### src/rtl/tt_scanner.sv
// Truth-table scanner: steps a 3-input vector through 000..111, waits a settle
// time per vector, samples the function output and compares against a golden table.
module tt_scanner #(
    parameter int unsigned SETTLE_CYCLES = 2,
    parameter logic [7:0]  EXPECTED      = 8'h70
) (
    input  logic       clk,
    input  logic       rst_n,
    input  logic       start,
    input  logic       s_in,
    output logic       a,
    output logic       b,
    output logic       c,
    output logic       busy,
    output logic       done,
    output logic [7:0] table_out,
    output logic [7:0] mismatch,
    output logic       pass
);

    localparam int unsigned CNT_W = 4;
    localparam int unsigned IDX_W = 3;
    localparam int unsigned TBL_W = 8;

    localparam logic [CNT_W-1:0] SETTLE_LOAD = CNT_W'(SETTLE_CYCLES);
    localparam logic [IDX_W-1:0] LAST_IDX    = IDX_W'(TBL_W - 1);

    typedef enum logic [1:0] {
        IDLE   = 2'd0,
        SETTLE = 2'd1,
        SAMPLE = 2'd2,
        DONE   = 2'd3
    } state_e;

    // With no settle time each vector goes straight to its sample cycle.
    localparam state_e VEC_ENTRY = (SETTLE_CYCLES == 0) ? SAMPLE : SETTLE;

    state_e             state_q, state_d;
    logic [IDX_W-1:0]   k_q, k_d;
    logic [CNT_W-1:0]   cnt_q, cnt_d;
    logic [IDX_W-1:0]   abc_q, abc_d;
    logic               busy_q, busy_d;
    logic               done_q, done_d;
    logic [TBL_W-1:0]   table_q, table_d;
    logic               pass_q, pass_d;

    // Next-state and next-output logic
    always_comb begin
        state_d = state_q;
        k_d     = k_q;
        cnt_d   = cnt_q;
        abc_d   = abc_q;
        busy_d  = busy_q;
        done_d  = 1'b0;
        table_d = table_q;
        pass_d  = pass_q;

        case (state_q)
            IDLE: begin
                if (start) begin
                    state_d = VEC_ENTRY;
                    k_d     = '0;
                    cnt_d   = SETTLE_LOAD;
                    abc_d   = '0;
                    busy_d  = 1'b1;
                    table_d = '0;
                    pass_d  = 1'b0;
                end
            end
            SETTLE: begin
                cnt_d = cnt_q - CNT_W'(1);
                if (cnt_q <= CNT_W'(1)) begin
                    state_d = SAMPLE;
                end
            end
            SAMPLE: begin
                table_d[k_q] = s_in;
                if (k_q == LAST_IDX) begin
                    state_d = DONE;
                    k_d     = '0;
                    abc_d   = '0;
                    done_d  = 1'b1;
                    pass_d  = ((table_d ^ EXPECTED) == 8'h00);
                end else begin
                    state_d = VEC_ENTRY;
                    k_d     = k_q + IDX_W'(1);
                    abc_d   = k_q + IDX_W'(1);
                    cnt_d   = SETTLE_LOAD;
                end
            end
            DONE: begin
                state_d = IDLE;
                busy_d  = 1'b0;
            end
            default: begin
                state_d = IDLE;
            end
        endcase
    end

    always_ff @(posedge clk or negedge rst_n) begin
        if (!rst_n) begin
            state_q <= IDLE;
            k_q     <= '0;
            cnt_q   <= '0;
            abc_q   <= '0;
            busy_q  <= 1'b0;
            done_q  <= 1'b0;
            table_q <= '0;
            pass_q  <= 1'b0;
        end else begin
            state_q <= state_d;
            k_q     <= k_d;
            cnt_q   <= cnt_d;
            abc_q   <= abc_d;
            busy_q  <= busy_d;
            done_q  <= done_d;
            table_q <= table_d;
            pass_q  <= pass_d;
        end
    end

    assign a         = abc_q[2];
    assign b         = abc_q[1];
    assign c         = abc_q[0];
    assign busy      = busy_q;
    assign done      = done_q;
    assign table_out = table_q;
    assign pass      = pass_q;
    // Live view: tracks the partial table during a scan.
    assign mismatch  = table_q ^ EXPECTED;

endmodule
### config.mk
export PLATFORM = ihp-sg13g2
export DESIGN_NAME = tt_scanner
export DESIGN_NICKNAME = d
export VERILOG_FILES = /design/src/rtl/tt_scanner.sv
export SDC_FILE = /design/constraint.sdc
export NUM_CORES = 1
export LEC_CHECK = 0
export ABC_AREA = 1
export BUFFER_PORTS_ARGS = -buffer_cell sg13g2_buf_4
export CELL_PAD_IN_SITES_DETAIL_PLACEMENT = 1
export CELL_PAD_IN_SITES_GLOBAL_PLACEMENT = 1
export CORE_MARGIN = 20
export CORE_UTILIZATION = 40
export DETAILED_ROUTE_END_ITERATION = 6
export GPL_TIMING_DRIVEN = 0
export HOLD_SLACK_MARGIN = 0.15
export PLACE_DENSITY_LB_ADDON = 0.15
export SLEW_MARGIN = 20
export SYNTH_ARGS = -nofsm -noshare
export SYNTH_HDL_FRONTEND = slang
export SYNTH_SLANG_ARGS = --single-unit
### constraint.sdc
create_clock -name clk -period 1.3 [get_ports clk]
set_clock_uncertainty 0.2 [all_clocks]
set_input_delay 0.065 -clock clk [delete_from_list [all_inputs] [get_ports clk]]
set_output_delay 0.065 -clock clk [all_outputs]
set_load 0.05 [all_outputs]
==> key figures, run 1 <==
Detailed routing
  • Initial DRC count: 49
  • Via count: 1021
  • Final wirelength: 4339 µm
  • First-pass DRT Iterations: 4
  • Post-DR vias/cell: 5.549
  • DRC viols: 0
  • Metal3 routed WL: 1860 µm
  • DRT Metal2 WL: 2430 µm
  • Detail Route Metal4 WL: 48 µm
  • Avg WL per Cell: 23.58 µm
  • Routed Antenna Nets: 0

Worst setup path
  • Critical path class: reg -> reg
  • Critical path endpoint category: register
  • Cell chain of the critical path: buf_8, buf_4, inv_2, nor2_2, nand3_1, nand2_1, nand2_1, nor2_1, nand3_1, nand2_1
  • Crit Path Max Fanout: 8
  • Startpoint Class: register
  • CP arrival: 1120 ps
  • Slowest cell on crit path: dfrbpq_2
  • CP peak stage delay: 210 ps
  • Worst EP required: 1180 ps
  • Setup slack, reg-to-reg: 60 ps
  • Dominant cell type by count on the critical path: nand2_1
  • Worst reg-to-reg path cell count: 10

STA
  • Max-fanout violation count: 0
  • Tmin final: 1242 ps
  • FMAX: 805.0 MHz
  • Final setup TNS: 0 ps
  • Slew Viols, Final: 0
  • Relative slew slack: 85.67%
  • Finish-stage setup viols: 0
  • Worst slew pin tran: 359.4 ps
  • Final worst-path cycle share: 95.56%
  • Final Hold Viols: 0

Placed design
  • Cell Area, Placed: 0.002359 mm²
  • IO Port Bufs: 25
  • GPL Wtd Cong: 0.5149
  • DP HPWL: 3357 µm

Final layout
  • Most frequent cells in the layout: nand2_1, buf_4, o21ai_1
  • Share of layout cells above drive strength 1: 28.26%
  • P&R area growth vs syn: 32.53%
  • Design area: 0.002587 mm²
  • Final #Nets: 190
  • Antenna fix cells: 0
  • Filler cell count: 319

Power and ir drop
  • NetSw: 859.7 µW
  • Total power: 2.449 mW
  • Logic pwr share: 41.2%
  • Clock share of power: 11.6%
  • Internal: 1.589 mW
  • Switch share: 35.10%
  • Flop pwr share: 47.2%
  • Peak supply drop: 4.809 mV
  • Leak pwr: 116.4 nW
  • PD cells: 946.6 mW/mm²

Clocking
  • Sinks on the clock net: 20
  • Root Buffer: buf_4
  • H-tree Lvls: 2
  • Clock slew at reported path FFs: 40 ps
  • Clk buf depth: 2
  • Clock latency on the worst-skew pair: 190 ps
  • CTS tree: done
  • CTS buffer count: 5
  • Hold buffer count at cts: 6

Die
  • Starting Density: 43.65%
  • CORE AREA: 0.004473 mm²
  • Horiz. Die Dim: 109.9 µm
  • Rows: 17
  • I/O Pins: 26
  • # Taps: 0
  • Die area: 0.01207 mm²
  • Die Y: 109.9 µm

Global route
  • Metal3 usage: 8.331%
  • Top Usage Layer GRT: Metal2
  • Number of global-route vias before repair: 1123
  • Metal2 Usage GRT: 13.78%
  • Initial antenna violation count: 0
  • Total GRT Usage: 5.353%
  • Largest net degree at the start of global routing: 9
  • Grt total ovfl: 0
  • Global-route wire length before repair: 7164 µm
  • Metal4 Resource Use GR: 0%

Logic synthesis
  • Syn Nets: 143
  • Mapped Area: 0.001952 mm²
  • Synth Register Bits: 20
  • Synth warn: 1
  • Sequential share of the synthesized area: 50.19%
  • Avg Inst Size Synth: 14.05 µm²
  • Synth cell types: 16
  • Mapped Cells: 139

Worst hold path
  • HP Class: in -> reg
  • Hold path cells: 4

Flow run
  • Maxcap violations: 0

Outcome
  • Status: completed
==> per-stage QoR <==
| stage | util, % | std cells | hold WS (ps) | worst slack, ps |
|---|---|---|---|---|
| finish | 57.85 | 184 | 57.39 | 57.71 |
| global route | 57.85 | 184 | 71.26 | -6.026 |
| CTS | 57.28 | 182 | 61.74 | 20.69 |
| detailed placement | 52.74 | 170 | 93.89 | -118.8 |
| global placement | 51.76 | 164 | 77.65 | 63.04 |
| floorplan | - | 139 | -37.99 | 20.22 |
==> critical path: cells and delay by family (launching register included) <==
family	cells	cell delay, ps
buffers and inverters	3	220
DFF	1	210
and+or+nand+nor	7	500
==> power by group through the flow <==
stage | registers [mW] | logic, mW | clock network, mW
floorplan | 1.27 | 0.507 | 0
global placement | 1.15 | 0.884 | 0
detailed placement | 1.16 | 0.932 | 0
CTS | 1.15 | 0.998 | 0.291
global route | 1.17 | 1.11 | 0.315
finish | 1.16 | 1.01 | 0.285
==> layout make-up <==
cell class / instances / area (µm²) / share of cell area, %
flip-flops and latches: 20 / 983.4 / 38.01
multi-input cells: 91 / 783.8 / 30.29
repair buffers: 40 / 542.5 / 20.97
inverters: 21 / 121.6 / 4.698
plain buffers: 7 / 83.46 / 3.226
clock buffers: 5 / 72.58 / 2.805
==> layer usage <==
| layer | share of wire, % | up-vias |
|---|---|---|
| Metal5 | 0 | - |
| Metal4 | 1.1 | 0 |
| Metal3 | 43 | 8 |
| Metal2 | 56 | 474 |
| Metal1 | - | 539 |
==> flip-flops by register name, summed over array words and instances (netlist names) <==
signal,cells
state_q,2
table_out,8
abc_q,3
busy,1
pass,1
done,1
cnt_q,4
==> logic make-up (layout without fill, tap and decap cells) <==
kind of cell    after synthesis  after routing  share of synthesized area, %
buf+inv                      28             73                         10.41
compound gates               26             26                         12.92
simple gates                 65             65                         26.49
flops                        20             20                         50.19
==> cells in the mapped netlist, drive strengths merged <==
master,instances,share of area (%)
a21oi,4,2.4
inv,21,6.1
nor2,15,6.1
o21ai,20,9.3
nand3,12,5.6
a21o,1,0.65
buf,7,4.3
nand2,35,13
dfrbpq,20,50
nand2b,3,1.4
a22oi,1,0.56
==> path summary, 6_finish.rpt <==
| kind | startpoint | to |
|---|---|---|
| hold / removal | start | table_out[2]$_DFFE_PN0P_ |
| hold reg to reg | table_out[0]$_DFFE_PN0P_ | table_out[0]$_DFFE_PN0P_ |
| setup / recovery | abc_q[0]$_DFFE_PN0P_ | pass$_DFFE_PN0P_ |
| max in group asynchronous | rst_n | cnt_q[2]$_DFFE_PN0P_ |
| setup reg to reg | abc_q[0]$_DFFE_PN0P_ | pass$_DFFE_PN0P_ |
| min in group asynchronous | rst_n | pass$_DFFE_PN0P_ |
==> repair_timing <==
action | CTS | global route
hold endpoints to repair | 19 | 7
pin swaps | 1 | 4
endpoints found under the setup margin | 6 | 6
setup buffers | 1 | 2
gates resized for setup | 5 | 5
Power figures use the tool's default switching activity.
==> inputs of run 2 (changes only) <==
CORE_ASPECT_RATIO = 1.2   (was not set)
==> run 2 against run 1 <==
  * First-iteration DRC count grew 12%
  * Clock-buffer cell count is the same
  * Via count grew 1.6%
  * Routed wire length grew 2.3%
  * Fmax grew 0.74%
  * Flip-flop and latch count is the same
  * Core utilization grew 2.2 points
  * Hold slack gained 73 ps
  * Critical path depth is the same
  * Largest power group unchanged
==> key figures, run 2 (synthesized netlist as in run 1, its figures left out) <==
Outcome
  • Status: completed

Worst hold path
  • HP Class: reg -> reg
  • Hold path cells: 2
  • Worst Hold End: table_out[0]$_DFFE_PN0P_
  • Hold path start: table_out[0]$_DFFE_PN0P_

Clocking
  • CTS buffer count: 5
  • Clock latency on the worst-skew pair: 190 ps
  • H-tree Lvls: 2
  • Clk buf depth: 2
  • Root Buffer: buf_4
  • Sinks on the clock net: 20
  • Clock slew at reported path FFs: 40 ps
  • CTS tree: done

STA
  • Max-fanout violation count: 0
  • Finish-stage setup viols: 0
  • Final setup TNS: 0 ps
  • Relative slew slack: 90.17%
  • Final worst-path cycle share: 94.86%
  • Tmin final: 1233 ps
  • Setup WS post-layout: 66.79 ps
  • Final Hold Viols: 0
  • FMAX: 810.9 MHz
  • Slew Viols, Final: 0
  • Worst hold slack: 130.5 ps
  • Worst slew pin tran: 246.4 ps

Detailed routing
  • DRT Metal2 WL: 2775 µm
  • Final wirelength: 4440 µm
  • Detail Route Metal4 WL: 66 µm
  • Routed Antenna Nets: 0
  • Via count: 1037
  • Initial DRC count: 55
  • Post-DR vias/cell: 5.345
  • Avg WL per Cell: 22.89 µm
  • DRC viols: 0
  • First-pass DRT Iterations: 4
  • Metal3 routed WL: 1598 µm

Final layout
  • Max reg flops: 8
  • P&R area growth vs syn: 40.06%
  • Design area: 0.002734 mm²
  • Antenna fix cells: 0
  • Finished Core Util: 60.09%
  • Non-filler cells, final: 194
  • Share of layout cells above drive strength 1: 27.32%
  • Final #Nets: 200
  • Most frequent cells in the layout: nand2_1, buf_4, o21ai_1

Global route
  • Number of global-route vias before repair: 996
  • Global-route wire length before repair: 6796 µm
  • Initial antenna violation count: 0
  • Total GRT Usage: 5.260%
  • Largest net degree at the start of global routing: 9
  • Grt total ovfl: 0

Placed design
  • Inst Count DP: 170
  • IO Port Bufs: 25
  • GPL Wtd Cong: 0.4696
  • Dpl ws: -114.8 ps
  • Cell Area, Placed: 0.002359 mm²
  • DP HPWL: 3352 µm

Worst setup path
  • RR Startpoint: abc_q[0]$_DFFE_PN0P_
  • CP arrival: 1090 ps
  • Reg2reg end: cnt_q[3]$_DFFE_PN0P_
  • Worst EP required: 1160 ps
  • Crit Path Max Fanout: 8
  • Startpoint Class: register
  • Critical path endpoint category: register
  • Setup slack, reg-to-reg: 70 ps
  • Critical path class: reg -> reg
  • Worst reg-to-reg path cell count: 10

Die
  • Rows: 19
  • Die area: 0.01209 mm²
  • I/O Pins: 26
  • CORE AREA: 0.004551 mm²
  • Horiz. Die Dim: 103.8 µm
  • Starting Density: 42.90%
  • # Taps: 0
  • Die Y: 116.5 µm

Flow run
  • Maxcap violations: 0

Power and ir drop
  • Peak supply drop: 15.19 mV
  • Leak pwr: 112.1 nW
  • PD cells: 927.6 mW/mm²
  • Total power: 2.536 mW
-- run 2: changes by cell type in the layout (fill, tap and decap cells not counted), sizes merged --
cell | previous run | this run
buf | 46 | 50
dlygate4sd3 | 6 | 12
-- run 2: layer usage --
layer	vias to the layer above	share of wire, %	track usage, %
Metal1	570	-	-
Metal5	-	0	0
Metal2	456	63	15.54
Metal3	11	36	6.671
Metal4	0	1.5	0
-- run 2: how the worst max path moves through the flow --
stage | from | to | cells past startpoint
3_5_place_dp | abc_q[0]$_DFFE_PN0P_ | cnt_q[2]$_DFFE_PN0P_ | 8
3_3_place_gp | abc_q[1]$_DFFE_PN0P_ | pass$_DFFE_PN0P_ | 8
4_1_cts | state_q[1]$_DFFE_PN0P_ | pass$_DFFE_PN0P_ | 7
5_1_grt | abc_q[0]$_DFFE_PN0P_ | pass$_DFFE_PN0P_ | 11
2_1_floorplan | abc_q[0]$_DFFE_PN0P_ | pass$_DFFE_PN0P_ | 7
6_report | abc_q[0]$_DFFE_PN0P_ | cnt_q[3]$_DFFE_PN0P_ | 10
-- run 2: critical path, stage by stage (launching register included) --
cell and delay (ps):
dfrbpq_2 200, buf_8 70, buf_8 70, nand3_1 80, buf_4 110, nand2_2 40, inv_2 40, nor2_2 100
buf_1 100, o21ai_1 60, o21ai_1 40
-- run 2: what timing repair did --
item                                    in CTS  in global routing
endpoints found under the setup margin       6                 13
pin swaps                                    1                  4
endpoints found under the hold margin       19                  9
gates resized for setup                      4                  9
hold buffers                                 7                  5
setup buffers                                2                  5
-- run 2: power by group --
| group | switching (mW) | total (mW) | internal [mW] |
|---|---|---|---|
| Clock | 0.137 | 0.278 | 0.141 |
| Combinational | 0.641 | 1.11 | 0.467 |
| Sequential | 0.0878 | 1.15 | 1.06 |
-- run 2: final cells by class --
cell class	count	area (µm²)
Buffer	7	83.46
Fill cell	332	1816
Timing Repair Buffer	50	684.0
Clock buffer	5	72.58
Inverter	21	119.8
Sequential cell	20	983.4
Multi-Input combinational cell	91	791.1
